**src/rtl/trng_pkg.sv**
```systemverilog
// Shared FSM state encoding and default parameters for the latch TRNG sampler.
// Latency: n/a (types and constants only).
// Backpressure: n/a.
package trng_pkg;

  localparam int WORD_W_DEF    = 16;
  localparam int PRE_CYC_DEF   = 2;
  localparam int RCT_LIMIT_DEF = 32;

  typedef enum logic [2:0] {
    IDLE,
    PRECHARGE,
    SETTLE,
    SAMPLE,
    HOLD,
    FAIL
  } state_e;

endpackage

```
**src/rtl/trng_vn_debias.sv**
```systemverilog
// Von Neumann corrector: pairs raw samples, 01 -> 0, 10 -> 1, 00/11 dropped.
// Latency: out_valid is combinational on the strobe that completes a pair.
// Backpressure: none; the caller strobes only when it can take a bit.
module trng_vn_debias (
  input  logic clk,
  input  logic sample_i,
  input  logic raw_i,
  input  logic clear_i,
  output logic out_valid_o,
  output logic out_bit_o
);

  logic half_vld_q;
  logic half_bit_q;

  // The pair completes on the second strobe; the first sample of the pair is the emitted bit.
  assign out_valid_o = sample_i && half_vld_q && (half_bit_q != raw_i);
  assign out_bit_o   = half_bit_q;

  // Hold the first half of a pair; clear drops any pending half without affecting the current output.
  always_ff @(posedge clk) begin
    if (clear_i) begin
      half_vld_q <= 1'b0;
      half_bit_q <= 1'b0;
    end else if (sample_i) begin
      half_vld_q <= !half_vld_q;
      half_bit_q <= raw_i;
    end
  end

endmodule

```
**src/rtl/trng_sample_ctrl.sv**
```systemverilog
// Latch-cell TRNG sequencer: precharge/settle/sample timing, debias, word packing, repetition health test.
// Latency: one raw sample every PRE_CYC+cfg_settle+2 cycles; word_valid rises the cycle after the last bit.
// Backpressure: a completed word parks the FSM in HOLD (cell held, no sampling) until word_ready.
module trng_sample_ctrl
  import trng_pkg::*;
#(
  parameter int WORD_W    = WORD_W_DEF,
  parameter int PRE_CYC   = PRE_CYC_DEF,
  parameter int RCT_LIMIT = RCT_LIMIT_DEF
) (
  input  logic              clk,
  input  logic              reset,
  input  logic              enable,
  input  logic [3:0]        cfg_settle,
  output logic              latch_rst,
  input  logic              latch_bit,
  output logic              word_valid,
  input  logic              word_ready,
  output logic [WORD_W-1:0] word,
  output logic              health_fail
);

  localparam int PH_W  = (PRE_CYC > 16) ? $clog2(PRE_CYC) : 4;
  localparam int CNT_W = $clog2(WORD_W + 1);
  localparam int RCT_W = $clog2(RCT_LIMIT + 1);

  state_e              state_q, state_d;
  logic [PH_W-1:0]     phase_q, phase_d;
  logic [3:0]          settle_q, settle_d;
  logic [CNT_W-1:0]    bit_cnt_q, bit_cnt_d;
  logic [WORD_W-1:0]   word_q, word_d;
  logic                word_valid_q, word_valid_d;
  logic                health_fail_q, health_fail_d;
  logic                latch_rst_q, latch_rst_d;
  logic [RCT_W-1:0]    rct_q, rct_d;
  logic                prev_vld_q, prev_vld_d;
  logic                prev_bit_q, prev_bit_d;

  logic sample_stb;
  logic vn_clear;
  logic vn_valid;
  logic vn_bit;
  logic rct_trip;
  logic word_done;

  assign sample_stb = (state_q == SAMPLE);
  // An enable drop while sequencing abandons the half-finished pair.
  assign vn_clear   = reset || (!enable && (state_q == PRECHARGE || state_q == SETTLE || state_q == SAMPLE));

  trng_vn_debias u_debias (
    .clk         (clk),
    .sample_i    (sample_stb),
    .raw_i       (latch_bit),
    .clear_i     (vn_clear),
    .out_valid_o (vn_valid),
    .out_bit_o   (vn_bit)
  );

  // Next-state: health test, bit packer and sequencing FSM; failure outranks word completion.
  always_comb begin
    state_d       = state_q;
    phase_d       = phase_q;
    settle_d      = settle_q;
    bit_cnt_d     = bit_cnt_q;
    word_d        = word_q;
    word_valid_d  = word_valid_q;
    health_fail_d = health_fail_q;
    rct_d         = rct_q;
    prev_vld_d    = prev_vld_q;
    prev_bit_d    = prev_bit_q;
    rct_trip      = 1'b0;
    word_done     = 1'b0;

    if (sample_stb) begin
      prev_vld_d = 1'b1;
      prev_bit_d = latch_bit;
      if (prev_vld_q && (latch_bit == prev_bit_q)) begin
        if (rct_q != RCT_W'(RCT_LIMIT)) rct_d = rct_q + 1'b1;
      end else begin
        rct_d = RCT_W'(1);
      end
      rct_trip = (rct_d == RCT_W'(RCT_LIMIT));
    end

    if (vn_valid) begin
      word_d    = {word_q[WORD_W-2:0], vn_bit};
      bit_cnt_d = bit_cnt_q + 1'b1;
      word_done = (bit_cnt_q == CNT_W'(WORD_W - 1));
    end

    case (state_q)
      IDLE: begin
        if (enable) begin
          state_d = PRECHARGE;
          phase_d = '0;
        end
      end
      PRECHARGE: begin
        if (!enable) begin
          state_d = IDLE;
        end else if (phase_q == PH_W'(PRE_CYC - 1)) begin
          state_d  = SETTLE;
          phase_d  = '0;
          settle_d = cfg_settle;
        end else begin
          phase_d = phase_q + 1'b1;
        end
      end
      SETTLE: begin
        if (!enable) begin
          state_d = IDLE;
        end else if (phase_q == PH_W'(settle_q)) begin
          state_d = SAMPLE;
        end else begin
          phase_d = phase_q + 1'b1;
        end
      end
      SAMPLE: begin
        if (rct_trip) begin
          state_d       = FAIL;
          health_fail_d = 1'b1;
          word_valid_d  = 1'b0;
        end else if (word_done) begin
          state_d      = HOLD;
          word_valid_d = 1'b1;
        end else if (!enable) begin
          state_d = IDLE;
        end else begin
          state_d = PRECHARGE;
          phase_d = '0;
        end
      end
      HOLD: begin
        if (word_valid_q && word_ready) begin
          word_valid_d = 1'b0;
          bit_cnt_d    = '0;
          phase_d      = '0;
          state_d      = enable ? PRECHARGE : IDLE;
        end
      end
      FAIL: begin
        word_valid_d = 1'b0;
      end
      default: begin
        state_d = IDLE;
      end
    endcase

    // The cell is only released while settling and sampling.
    latch_rst_d = !((state_d == SETTLE) || (state_d == SAMPLE));
  end

  // State and registered outputs; reset outranks every handshake and the failure lock.
  always_ff @(posedge clk) begin
    if (reset) begin
      state_q       <= IDLE;
      phase_q       <= '0;
      settle_q      <= '0;
      bit_cnt_q     <= '0;
      word_q        <= '0;
      word_valid_q  <= 1'b0;
      health_fail_q <= 1'b0;
      latch_rst_q   <= 1'b1;
      rct_q         <= '0;
      prev_vld_q    <= 1'b0;
      prev_bit_q    <= 1'b0;
    end else begin
      state_q       <= state_d;
      phase_q       <= phase_d;
      settle_q      <= settle_d;
      bit_cnt_q     <= bit_cnt_d;
      word_q        <= word_d;
      word_valid_q  <= word_valid_d;
      health_fail_q <= health_fail_d;
      latch_rst_q   <= latch_rst_d;
      rct_q         <= rct_d;
      prev_vld_q    <= prev_vld_d;
      prev_bit_q    <= prev_bit_d;
    end
  end

  assign latch_rst   = latch_rst_q;
  assign word_valid  = word_valid_q;
  assign word        = word_q;
  assign health_fail = health_fail_q;

endmodule
```
**config.mk**
```make
export PLATFORM = asap7
export DESIGN_NAME = trng_sample_ctrl
export DESIGN_NICKNAME = d
export VERILOG_FILES = /design/src/rtl/trng_pkg.sv /design/src/rtl/trng_vn_debias.sv /design/src/rtl/trng_sample_ctrl.sv
export SDC_FILE = /design/constraint.sdc
export NUM_CORES = 1
export LEC_CHECK = 0
export BUFFER_PORTS_ARGS = -buffer_cell BUFx3_ASAP7_75t_R
export CORE_MARGIN = 1.2
export CORE_UTILIZATION = 50
export CORNER = WC
export DETAILED_ROUTE_END_ITERATION = 6
export GPL_TIMING_DRIVEN = 0
export PLACE_DENSITY_LB_ADDON = 0.05
export RECOVER_POWER = 100
export SKIP_CTS_REPAIR_TIMING = 1
export SLEW_MARGIN = 20
export SYNTH_ARGS = -nofsm -noshare
export SYNTH_HDL_FRONTEND = slang
export SYNTH_SLANG_ARGS = --single-unit
```
**constraint.sdc**
```tcl
# times in ps, capacitances in fF
create_clock -name clk -period 370 [get_ports clk]
set_input_delay 37 -clock clk [delete_from_list [all_inputs] [get_ports clk]]
set_output_delay 37 -clock clk [all_outputs]
set_load 1 [all_outputs]
```
### Yosys cells after proc, flatten, opt, wreduce, memory -nomap -nowiden

Cells that the tools add are included.

* bits in registers: 45
* bits of input ports: 9
* output and inout bits: 19
* logic and storage cells: 87

* $add $sub $neg: 3
* equal/unequal tests: 21
* multiplexer cells: 31
* reduce and logical (&&, ||, !) cells: 19

Operators with widths (number)
* two-way mux 4 bit: 8
* two-way mux 3 bit: 8
* case mux 4 bit (5 select lines): 1
* two-way mux 6 bit: 3
* case mux 3 bit (6 select lines): 1
* two-way mux 5 bit: 3
* == test 3 x 2 -> 1 bit, second input constant: 4
* inequality test 2 bit, second input constant: 6
* AND reduction 7 bit: 1
* adder 6 x 1 -> 6 bit, second input constant: 1
* == test 3 bit, second input constant: 2
* == test 6 bit, second input constant: 1
* two-way mux 1 bit: 6
* inequality test 6 bit, second input constant: 1
* AND reduction 3 bit: 2
* adder 5 x 1 -> 5 bit, second input constant: 1
* == test 5 x 4 -> 1 bit, second input constant: 1
* logical AND 1 bit: 5
* nonzero test 5 bit: 1
* adder 4 x 1 -> 4 bit, second input constant: 1
* == test 4 x 1 -> 1 bit, second input constant: 1
* == test 4 bit: 1
* logical OR 1 bit: 4
* == test 3 x 1 -> 1 bit, second input constant: 1
* other kinds (8): 10

### Depth between registers and ports, before layout

Gate-level depths: netlist of the first run.

* depth in word-level cells: 11
* gate-level depth with buffers: 8
* gate-level depth less buffers: 5

### Hierarchy

Synthesis of the first run repeated with hierarchy kept, for this count alone.

* cell total of the unflattened synthesis: 298
* area total of the unflattened synthesis: 36.567 µm²

Modules (own cells, without submodules)
* trng_sample_ctrl: times used 1, cells each 287, area each 35.079 µm², seq. area each 12.539 µm²
* trng_vn_debias: times used 1, cells each 11, area each 1.487 µm², seq. area each 0.583 µm²

### Worst setup path after synthesis of the first run

OpenSTA, ideal clock, no wires.

* kind: flip-flop to flip-flop
* start: register u_debias.half_bit_q (netlist: u_debias.out_bit_o)
* end: register word_q[14] (netlist: word[14])
* library setup time: 27.6 ps
* data arrival time: 384.6 ps
* data required time: 342.4 ps
* setup slack: -42.1 ps
* stages on the path, launching flop included: 7
* path buffers: 3
* period minus slack after synthesis: 412.1 ps
* path through: DFFHQNx1 XNOR2x1 AND5x1 BUFx3 BUFx2 OA211x2 BUFx2

* longest elaborated chain between the ends: 2

RTL lines
* start: declaration: line trng_vn_debias.sv:14 `logic half_bit_q;`
* start signal: assignment: line trng_vn_debias.sv:27 `half_bit_q <= raw_i;`
* inequality test 1 bit: line trng_vn_debias.sv:17 `assign out_valid_o = sample_i && half_vld_q && (half_bit_q != raw_i);`
* logical AND 1 bit: line trng_vn_debias.sv:17
* end signal: assignment: line trng_sample_ctrl.sv:172 `word_q <= word_d;`
* end: declaration: line trng_sample_ctrl.sv:31 `logic [WORD_W-1:0] word_q, word_d;`

No other way between the ends.
A chain may end at the register's enable or synchronous reset.

### Final worst setup path of the first run

* start: register u_debias.half_bit_q (netlist: u_debias.out_bit_o)
* end: register bit_cnt_q[3]

* longest elaborated chain between the ends: 5

RTL lines
* inequality test 1 bit *: line trng_vn_debias.sv:17
* logical AND 1 bit *: line trng_vn_debias.sv:17
* two-way mux 5 bit *: line trng_sample_ctrl.sv:85 `if (vn_valid) begin`
* two-way mux 5 bit: line trng_sample_ctrl.sv:134 `if (word_valid_q && word_ready) begin`
* two-way mux 5 bit *: line trng_sample_ctrl.sv:91 `case (state_q)`
* end signal: assignment: line trng_sample_ctrl.sv:171 `bit_cnt_q <= bit_cnt_d;`
* end: declaration: line trng_sample_ctrl.sv:30 `logic [CNT_W-1:0] bit_cnt_q, bit_cnt_d;`

Every way passes the cells marked *; elsewhere a longest branch is shown, timed or not.

==> out/qor.yml, run 1 <==
clk_pin_slew_ps: 66
io_buffers: 27
period_minus_slack_ps: 422
synth_area_um2: 36.0
arrival_ps: 486
worst_pin_slew_ps: 87.3
drive_gt1_frac: 0.512
vias_per_cell: 6.20
max_stage_delay_ps: 115
skew_ps: 8.13
min_from: "reset"
reg2reg_from: "u_debias.out_bit_o$_SDFFE_PP0P_"
ys_seq_elements: 45
grt_pass1_wl_um: 1030
cp.required_ps: 435
track_usage: 0.0637
rsz0062_at_grt: "yes"
n_antenna_cell: 0
dp_hpwl_um: 448
clock_sinks: 45
cts_max_level: 2
synth_ff_type: "DFFHQNx1"
hold_end: "phase_q[3]$_SDFFE_PP0P_"
syn-instance-count: 291
status: "complete, but fails checks"
relSlewSlack: 0.727
slew_viol_final: 0
p_leak_nw: 711
fin_crit_sh: 1.14
synthArstFlopShare: 0
die_area_um2: 118
grt_pass1_vias: 2352
seq_area_frac_synth: 0.365
hold_viol: 0
placed_cell_area_um2: 40.7
ant_nets: 0
cts-root-buf: "BUFx2"
reg2reg_depth: 6
clock_path_buffers: 2
crit_path_end_kind: "register"
yosys_warnings: 1
power.density_nw_per_um2: 4510
area_growth_pct: 26.2
routabilityCongestion: 0.520
cpMaxStageDelayCell: "DFFHQNx1"
clock_latency_ps: 83
vdd_drop_max_mv: 2.34
maxCapViolations: 0
ios: 28
fmax_ghz: 2.37
synth_top_area_share: 0.365
crit_fanout: 5
pre_cts_ws_ps: -53.3
grt_start_max_net_pins: 15
cts_tree: "done"
drtPass1Iterations: 3
rows: 30
drcViolationCount: 0
syn_avg_cell_area_um2: 0.124
violations: "setup timing"
worst-setup-path-type: "register to register"
die_h_um: 10.9
start_kind: "register"
yosysUniqueCellTypes: 40
r2r_setup_slack_ps: -52
die_x_um: 10.9
grt_overflow: 0
coreArea_um2: 68.2
wl_um: 653
numCtsBuffers: 5
setup_violations: 37
reg2reg_to: "bit_cnt_q[3]$_SDFF_PP0_"
synthTopCellsByArea: "DFFHQNx1 (36%), OA211x2 (7.5%), NAND2x1 (7.1%)"
yosysTopAreaCell: "DFFHQNx1"
wl_per_cell_um: 1.54
nets: 373
initial_core_util: 0.527
stdcell_area_um2: 45.4
dr_total_vias: 2634
hp-class: "primary input to register"
synth_fp_nets: 300
fin_ws_ps: -51.7
min_path_cells: 4
path_cells: "XOR2x2 -> OR5x1 -> BUFx6f -> OR4x1 -> XNOR2x1 -> AND2x4"
drt-initial-drc-count: 77
==> cell type report <==
| class | instances | area, um2 |
|---|---|---|
| inverters | 42 | 1.88 |
| clock buffers | 7 | 0.919 |
| fillers | 391 | 22.8 |
| clock inverters | 1 | 0.0729 |
| repair buffers | 75 | 6.24 |
| flip-flops and latches | 45 | 13.1 |
| plain buffers | 30 | 2.93 |
| multi-input cells | 165 | 18.5 |
| well taps | 60 | 1.75 |
==> power breakdown <==
| group | switching, mW | internal [mW] |
|---|---|---|
| logic | 0.00724 | 0.00847 |
| registers | 0.000457 | 0.113 |
| clock network | 0.0377 | 0.0369 |
| total | 0.0453 | 0.159 |
==> worst max-delay path by stage <==
stage / start / endpoint / slack (ps)
after floorplan: u_debias.out_bit_o$_SDFFE_PP0P_ / bit_cnt_q[3]$_SDFF_PP0_ / -33
after global placement: state_q[2]$_SDFF_PP0_ / phase_q[1]$_SDFFE_PP0P_ / -51
after detailed placement: state_q[2]$_SDFF_PP0_ / phase_q[1]$_SDFFE_PP0P_ / -53
after CTS: state_q[2]$_SDFF_PP0_ / phase_q[1]$_SDFFE_PP0P_ / -63
after global routing: u_debias.out_bit_o$_SDFFE_PP0P_ / bit_cnt_q[3]$_SDFF_PP0_ / -64
final: u_debias.out_bit_o$_SDFFE_PP0P_ / bit_cnt_q[3]$_SDFF_PP0_ / -52
==> synth_stat cells (5+ instances only) <==
cell type / instances
BUFx2: 30
AND3x1: 14
OA21x2: 11
OR4x1: 7
AO21x1: 9
XNOR2x2: 6
OA211x2: 23
OAI21x1: 6
BUFx3: 5
DFFHQNx1: 45
NAND2x1: 29
OR3x1: 11
INVx1: 41
AND2x2: 8
==> state kept, by name (all words and copies together), names as in the netlist <==
signal / cells
word: 16
rct_q: 6
bit_cnt_q: 5
phase_q: 4
settle_q: 4
state_q: 3
health_fail: 1
latch_rst: 1
prev_bit_q: 1
prev_vld_q: 1
u_debias.half_vld_q: 1
u_debias.out_bit_o: 1
word_valid: 1
==> layout by cell type, fill, tap and decap left out, types with 5 or more instances in the layout <==
master and instances:
XNOR2x2 6, BUFx6f 17, OA211x2 23, OA21x2 11, INVx1 39, AND2x2 7, OAI21x1 6, NAND2x1 24
AND3x1 14, OR3x1 11, BUFx2 78, NAND2x2 5, OR4x1 7, DFFHQNx1 45, BUFx3 13, AO21x1 9
==> stage by stage <==
stage	hold WS, ps	TNS, ps	cells	utilization	power, mW
2_1_floorplan	54.0	-262	291	-	0.129
3_3_place_gp	93.5	-800	378	0.596	0.132
3_5_place_dp	94.6	-848	378	0.596	0.132
4_1_cts	-9.93	-1274	386	0.611	0.203
5_1_grt	4.71	-1159	425	0.665	0.210
6_report	8.46	-770	425	0.665	0.205
==> cell families after synthesis <==
logic type | share of synthesized area
AND/OR/NAND/NOR | 0.248
buffers and inverters | 0.140
AO/OA/AOI/OAI | 0.193
flip-flops | 0.365
XOR/XNOR | 0.0551
==> layer usage <==
| layer | vias to the layer above | global-route usage | wire length, um |
|---|---|---|---|
| M5 | 0 | 0.0141 | 14 |
| M2 | 1413 | 0.148 | 282 |
| M4 | 14 | 0.0219 | 42 |
| M7 | - | 0 | 0 |
| M3 | 104 | 0.125 | 314 |
| M6 | 0 | 0 | 0 |
| M1 | 1103 | - | - |
==> worst max-delay path, delay by kind of cell (launching register included) <==
family | cells | cell delay [ps]
AND/OR/NAND/NOR | 3 | 177
buffers and inverters | 1 | 33
flip-flops | 1 | 115
XOR/XNOR | 2 | 76
No activity file was read; power rests on OpenSTA's default activity.
==> run 2, diff against run 1 <==
--- a/config.mk
+++ b/config.mk
@@ -13,7 +13,6 @@
 export GPL_TIMING_DRIVEN = 0
 export PLACE_DENSITY_LB_ADDON = 0.05
 export RECOVER_POWER = 100
-export SKIP_CTS_REPAIR_TIMING = 1
 export SLEW_MARGIN = 20
 export SYNTH_ARGS = -nofsm -noshare
 export SYNTH_HDL_FRONTEND = slang
==> run 2 against run 1 <==
  * Register-to-register slack gained 14 ps
  * Largest power group unchanged
  * Die area is the same
  * Largest cell class unchanged
  * Via count is 2.2% higher
  * Hold slack worse by 1.9 ps
  * Sequential power hardly changed
  * The flow still finishes with violations (setup timing)
  * Maximum frequency is 3.3% higher
  * Routed wire length up 4.0%
==> out/qor.yml, run 2 (synthesis results as in run 1) <==
status: "complete, but fails checks"  # unchanged
violations: "setup timing"  # unchanged
vias_per_cell: 6.35  # was 6.20
numCtsBuffers: 5  # unchanged
drt-initial-drc-count: 70  # was 77
initial_core_util: 0.527  # unchanged
clock_sinks: 45  # unchanged
clock_path_buffers: 2  # unchanged
wl_per_cell_um: 1.60  # was 1.54 um
final_cell_mix: "BUFx2 (74), DFFHQNx1 (45), INVx1 (39)"  # was BUFx2 (78), DFFHQNx1 (45), INVx1 (39)
min_from: "reset"  # unchanged
setup_violations: 34  # was 37
cp.required_ps: 463  # was 435 ps
relSlewSlack: 0.733  # was 0.727
fin_ws_ps: -38.0  # was -51.7 ps
skew_ps: 7.98  # was 8.13 ps
maxCapViolations: 0  # unchanged
drive_gt1_frac: 0.505  # was 0.512
path_cells: "BUFx3 -> NAND2x2 -> OR4x1 -> AO32x2 -> OR4x1 -> AO33x2"  # was XOR2x2 -> OR5x1 -> BUFx6f -> OR4x1 -> XNOR2x1 -> AND2x4
pre_cts_ws_ps: -53.3  # unchanged
grt_pass1_vias: 2553  # was 2352
die_h_um: 10.9  # unchanged
worst_pin_slew_ps: 85.3  # was 87.3 ps
io_buffers: 27  # unchanged
clock_latency_ps: 85  # was 83 ps
wl_m3_um: 329  # was 314 um
drcViolationCount: 0  # unchanged
fill_cells: 395  # was 391
ios: 28  # unchanged
worst-setup-path-type: "register to register"  # unchanged
cpMaxStageDelayCell: "DFFHQNx1"  # unchanged
crit_fanout: 5  # unchanged
area_growth_pct: 25.1  # was 26.2%
grt_start_max_net_pins: 15  # unchanged
vdd_drop_max_mv: 2.36  # was 2.34 mV
max_stage_delay_ps: 109  # was 115 ps
die_x_um: 10.9  # unchanged
layout_commonest_cell: "BUFx2"  # unchanged
clk_pin_slew_ps: 67  # was 66 ps
arrival_ps: 501  # was 486 ps
grt_overflow: 0  # unchanged
startpoint: "state_q[0]$_SDFF_PP0_"  # was u_debias.out_bit_o$_SDFFE_PP0P_
cts_max_level: 2  # unchanged
rows: 30  # unchanged
n_antenna_cell: 0  # unchanged
grt_pass1_wl_um: 1130  # was 1030 um
fin_crit_sh: 1.10  # was 1.14
whs_ps: 6.58  # was 8.46 ps
wl_um: 679  # was 653 um
start_kind: "register"  # unchanged
rsz0062_at_grt: "yes"  # unchanged
hp-class: "primary input to register"  # unchanged
dr_wl_m4_um: 41  # was 42 um
reg2reg_from: "state_q[0]$_SDFF_PP0_"  # was u_debias.out_bit_o$_SDFFE_PP0P_
cts-root-buf: "BUFx2"  # unchanged
power.density_nw_per_um2: 4560  # was 4510 nW/um2
top_layer: "M5"  # unchanged
dr_total_vias: 2691  # was 2634
largest_reg_flops: 16  # unchanged
drt-m2-wl_um: 292  # was 282 um
hold_viol: 0  # unchanged
p_leak_nw: 712  # was 711 nW
ant_nets: 0  # unchanged
track_usage: 0.0701  # was 0.0637
cts_tree: "done"  # unchanged
final_core_util: 0.660  # was 0.665
die_area_um2: 118  # unchanged
slew_viol_final: 0  # unchanged
nets: 372  # was 373
dp_hpwl_um: 448  # unchanged
fmax_ghz: 2.45  # was 2.37 GHz
period_minus_slack_ps: 408  # was 422 ps
path_common_cell: "OR4x1"
crit_path_end_kind: "register"  # unchanged
routabilityCongestion: 0.520  # unchanged
coreArea_um2: 68.2  # unchanged
drtPass1Iterations: 2  # was 3
[run 2: cell types whose count changed in the layout (fill, tap and decap cells not counted), sizes merged]
cell / before / now
BUF: 112 / 111
[run 2: what timing repair did]
| action | 4_1_cts | 5_1_grt |
|---|---|---|
| gates cloned | 2 | 1 |
| gates resized for setup | 16 | 14 |
| hold endpoints to repair | 6 | 0 |
| setup buffers | 32 | 12 |
| endpoints found under the setup margin | 42 | 33 |
| hold buffers | 6 | 0 |
| pin swaps | 23 | 16 |
[run 2: path summary, 6_finish.rpt]
| kind | to | slack [ps] | cells past startpoint |
|---|---|---|---|
| min reg2reg | health_fail$_SDFFE_PP0P_ | 100 | 2 |
| max reg2reg | phase_q[3]$_SDFFE_PP0P_ | -38 | 6 |
| max | phase_q[3]$_SDFFE_PP0P_ | -38 | 6 |
| min | phase_q[3]$_SDFFE_PP0P_ | 7 | 4 |
[run 2: per-layer routing]
layer  GRT usage  vias up
M1             -     1100
M2         0.158     1458
M3         0.143      117
M4        0.0216       16
M5        0.0148        0
M6             0        0
M7             0        -
[run 2: final cells by class]
class	instances	area (um2)	area share
Clock inverter	1	0.0729	0.00162
Tap cell	60	1.75	0.0389
Buffer	28	2.76	0.0612
Multi-Input combinational cell	165	18.2	0.404
Clock buffer	7	0.919	0.0204
Sequential cell	45	13.1	0.292
Timing Repair Buffer	76	6.30	0.140
Inverter	42	1.90	0.0421
[run 2: critical path, delay by kind of cell (launching register included)]
kind            cells  cell delay [ps]
simple gates        3              133
buf+inv             1               40
flops               1              109
compound gates      2              135
[run 2: report_power, final]
| group | internal, mW | switching, mW |
|---|---|---|
| logic | 0.00833 | 0.00724 |
| clock network | 0.0369 | 0.0386 |
| registers | 0.113 | 0.000372 |
[run 2: stage by stage]
step / power, mW / TNS [ps] / cell area, um2 / instances
finish: 0.205 / -595 / 45.0 / 424
detailed placement: 0.132 / -848 / 40.7 / 378
floorplan: 0.129 / -262 / 36.6 / 291
global route: 0.210 / -872 / 45.0 / 424
global placement: 0.132 / -800 / 40.7 / 378
CTS: 0.205 / -458 / 44.6 / 414
==> run 3, diff against run 2 <==
--- a/config.mk
+++ b/config.mk
@@ -5,9 +5,13 @@
 export SDC_FILE = /design/constraint.sdc
 export NUM_CORES = 1
 export LEC_CHECK = 0
+export ABC_AREA = 1
+export ABC_CLOCK_PERIOD_IN_PS = 370
 export BUFFER_PORTS_ARGS = -buffer_cell BUFx3_ASAP7_75t_R
+export CELL_PAD_IN_SITES_DETAIL_PLACEMENT = 1
+export CELL_PAD_IN_SITES_GLOBAL_PLACEMENT = 1
 export CORE_MARGIN = 1.2
-export CORE_UTILIZATION = 50
+export CORE_UTILIZATION = 42
 export CORNER = WC
 export DETAILED_ROUTE_END_ITERATION = 6
 export GPL_TIMING_DRIVEN = 0
==> run 3 against run 2 <==
  * The run still ends with setup timing unresolved
  * Critical path type unchanged
  * Maximum frequency fell by 1.8%
  * Critical endpoint is now state_q[0]$_SDFF_PP0_
  * Highest routed layer unchanged
  * Largest power group unchanged
  * Via count down 1.3%
  * Design area up 4.1%
==> out/qor.yml, run 3 <==
cts_tree: "done"  # unchanged
cts_max_level: 2  # unchanged
wl_um: 725  # was 679 um
whs_ps: 5.64  # was 6.58 ps
clock_path_buffers: 2  # unchanged
startpoint: "rct_q[0]$_SDFFE_PP0P_"  # was state_q[0]$_SDFF_PP0_
synth_area_um2: 37.6  # was 36.0 um2
p_leak_nw: 682  # was 712 nW
dp_hpwl_um: 518  # was 448 um
synth_ff_type: "DFFHQNx1"  # unchanged
sequentialPowerShare: 0.605  # was 0.554
synthTopCellsByArea: "DFFHQNx1 (35%), OA21x2 (12%), INVx1 (6.6%)"  # was DFFHQNx1 (36%), OA211x2 (7.5%), NAND2x1 (7.1%)
reg2reg_depth: 10  # was 6
drtPass1Iterations: 4  # was 2
rsz0062_at_grt: "yes"  # unchanged
cp.required_ps: 437  # was 463 ps
synth_most_common_cell: "INVx1"  # was DFFHQNx1
coreArea_um2: 86.3  # was 68.2 um2
violations: "setup timing"  # unchanged
yosysTopAreaCell: "DFFHQNx1"  # unchanged
numCtsBuffers: 5  # unchanged
synth_fp_nets: 317  # was 300
syn-instance-count: 308  # was 291
die_x_um: 11.9  # was 10.9 um
grt_pass1_wl_um: 1200  # was 1130 um
power.density_nw_per_um2: 4020  # was 4560 nW/um2
rows: 34  # was 30
ios: 28  # unchanged
yosys_warnings: 1  # unchanged
cp-endpoint: "state_q[0]$_SDFF_PP0_"  # was phase_q[3]$_SDFFE_PP0P_
vdd_drop_max_mv: 1.48  # was 2.36 mV
final_core_util: 0.543  # was 0.660
drt-m2-wl_um: 320  # was 292 um
relSlewSlack: 0.653  # was 0.733
power.share.switching: 0.274  # was 0.225
cpLargestDelayFamily: "simple AND/OR/NAND/NOR gates"  # was compound AO/OA/AOI/OAI gates
n_antenna_cell: 0  # unchanged
cts-root-buf: "BUFx2"  # unchanged
initial_core_util: 0.436  # was 0.527
switchingPower_mw: 0.0516  # was 0.0462 mW
crit_path_end_kind: "register"  # unchanged
grt_pass1_vias: 2636  # was 2553
dpl.cell_count: 402  # was 378
drt-initial-drc-count: 49  # was 70
worst_pin_slew_ps: 111  # was 85.3 ps
period_minus_slack_ps: 415  # was 408 ps
fmax_ghz: 2.41  # was 2.45 GHz
hp-class: "primary input to register"  # unchanged
synth_top_area_share: 0.349  # was 0.365
die_h_um: 11.9  # was 10.9 um
clock_sinks: 45  # unchanged
final_cell_mix: "BUFx2 (64), INVx1 (50), DFFHQNx1 (45)"  # was BUFx2 (74), DFFHQNx1 (45), INVx1 (39)
fin_ws_ps: -45.4  # was -38.0 ps
synthArstFlopShare: 0  # unchanged
r2r_setup_slack_ps: -45  # was -38 ps
yosysUniqueCellTypes: 27  # was 40
maxCapViolations: 0  # unchanged
skew_ps: 10.9  # was 7.98 ps
setup_tns_ps: -1061  # was -595 ps
max_stage_delay_ps: 104  # was 109 ps
dr_total_vias: 2655  # was 2691
min_from: "reset"  # unchanged
io_buffers: 26  # was 27
grt_start_max_net_pins: 17  # was 15
vias_per_cell: 5.82  # was 6.35
drive_gt1_frac: 0.472  # was 0.505
area_growth_pct: 24.7  # was 25.1%
worst-path-stages: 10  # was 6
worst-setup-path-type: "register to register"  # unchanged
wl_m3_um: 353  # was 329 um
stdcell_count: 456  # was 424
ant_nets: 0  # unchanged
hold_viol: 0  # unchanged
crit_buf_inv: 2  # was 1
ys_seq_elements: 45  # unchanged
dr_wl_m4_um: 29  # was 41 um
reg2reg_to: "state_q[0]$_SDFF_PP0_"  # was phase_q[3]$_SDFFE_PP0P_
fin_crit_sh: 1.12  # was 1.10
arrival_ps: 483  # was 501 ps
largest_reg_flops: 16  # unchanged
status: "complete, but fails checks"  # unchanged
path_cells: "NOR2x1 -> NAND2x1 -> INVx1 -> NAND2x1 -> AOI21x1 -> INVx2 -> NAND3x1 -> NOR3x2 -> NOR2x1 -> AOI21x1"  # was BUFx3 -> NAND2x2 -> OR4x1 -> AO32x2 -> OR4x1 -> AO33x2
synth_commonest_cells: "INVx1 (57), DFFHQNx1 (45), OA21x2 (44)"  # was DFFHQNx1 (45), INVx1 (41), BUFx2 (30)
reg2reg_from: "rct_q[0]$_SDFFE_PP0P_"  # was state_q[0]$_SDFF_PP0_
layout_commonest_cell: "BUFx2"  # unchanged
clockPowerShare: 0.314  # was 0.368
grt_overflow: 0  # unchanged
slew_viol_final: 0  # unchanged
nets: 396  # was 372
p_int_mw: 0.136  # was 0.158 mW
routabilityCongestion: 0.537  # was 0.520
track_usage: 0.0665  # was 0.0701
clock_latency_ps: 90  # was 85 ps
seq_area_frac_synth: 0.349  # was 0.365
die_area_um2: 141  # was 118 um2
start_kind: "register"  # unchanged
setup_violations: 32  # was 34
power_frac_comb: 0.081  # was 0.079
crit_fanout: 6  # was 5
wl_per_cell_um: 1.59  # was 1.60 um
syn_avg_cell_area_um2: 0.122  # was 0.124 um2
drcViolationCount: 0  # unchanged
p_total_mw: 0.188  # was 0.205 mW
clk_pin_slew_ps: 76  # was 67 ps
cpMaxStageDelayCell: "DFFHQNx1"  # unchanged
run 3: cell types whose count changed in the layout (fill, tap and decap cells not counted), moves of 4 or more:
cell     delta
INVx1      +11
BUFx6f      -5
AOI21x1    +16
OA21x2     +33
NAND2x1     -4
NOR2x1     +19
NAND3x1     +9
OA211x2    -18
OR3x1       -8
OR4x1       -6
BUFx2      -10
INVx2       +9
OAI21x1     +7
AND3x1      -6
run 3: kinds of logic after synthesis:
logic type	count (synthesis)	synth area share
AO/OA/AOI/OAI	92	0.261
XOR/XNOR	9	0.0384
buffers and inverters	77	0.106
flip-flops	45	0.349
AND/OR/NAND/NOR	85	0.245
run 3: power by group through the flow:
stage          clock (mW)  sequential (mW)  combinational [mW]
2_1_floorplan           0            0.119              0.0105
3_3_place_gp            0            0.119              0.0134
3_5_place_dp            0            0.119              0.0134
4_1_cts            0.0602            0.114              0.0150
5_1_grt            0.0636            0.114              0.0160
6_report           0.0591            0.114              0.0152
run 3: cell type report:
type,count,area [um2]
clock buffer,5,0.365
timing repair buffer,72,5.73
multi-input combinational,186,20.8
sequential,45,13.1
inverter,64,3.05
buffer,13,1.31
fill,660,39.4
clock inverter,3,0.525
tap,68,1.98
run 3: metal layers:
metal,part of all wire,vias to the layer above,track usage
M7,0,-,0
M5,0.029,0,0.0206
M2,0.44,1447,0.148
M1,-,1127,-
M3,0.49,61,0.136
M4,0.040,20,0.0171
M6,0,0,0
run 3: worst min path at each step:
stage	endpoint	slack [ps]	depth (start not counted)
after global placement	prev_vld_q$_SDFFE_PP0P_	83	1
after CTS	bit_cnt_q[0]$_SDFF_PP0_	5	4
final	bit_cnt_q[4]$_SDFF_PP0_	6	5
after detailed placement	prev_vld_q$_SDFFE_PP0P_	83	1
after global routing	bit_cnt_q[3]$_SDFF_PP0_	2	4
after floorplan	state_q[0]$_SDFF_PP0_	51	2
run 3: what timing repair did:
item                       4_1_cts  5_1_grt
hold endpoints to repair         8        0
setup endpoints to repair       34       38
gates resized for setup         21        3
setup buffers                   29       12
gates cloned                     1        0
hold buffers                     4        0
pin swaps                       25       21
run 3: worst min-delay path: cells and delay by family:
family | cells | cell delay (ps)
AOI/OAI and AO/OA | 1 | 12
buffers and inverters | 3 | 59
and+or+nand+nor | 1 | 21
run 3: metrics by stage:
stage          setup WS (ps)  instance area, um2
2_1_floorplan          -24.6                37.6
3_3_place_gp           -71.3                41.9
3_5_place_dp           -69.7                41.9
4_1_cts                -42.7                46.1
5_1_grt                -62.3                46.8
6_report               -45.4                46.8
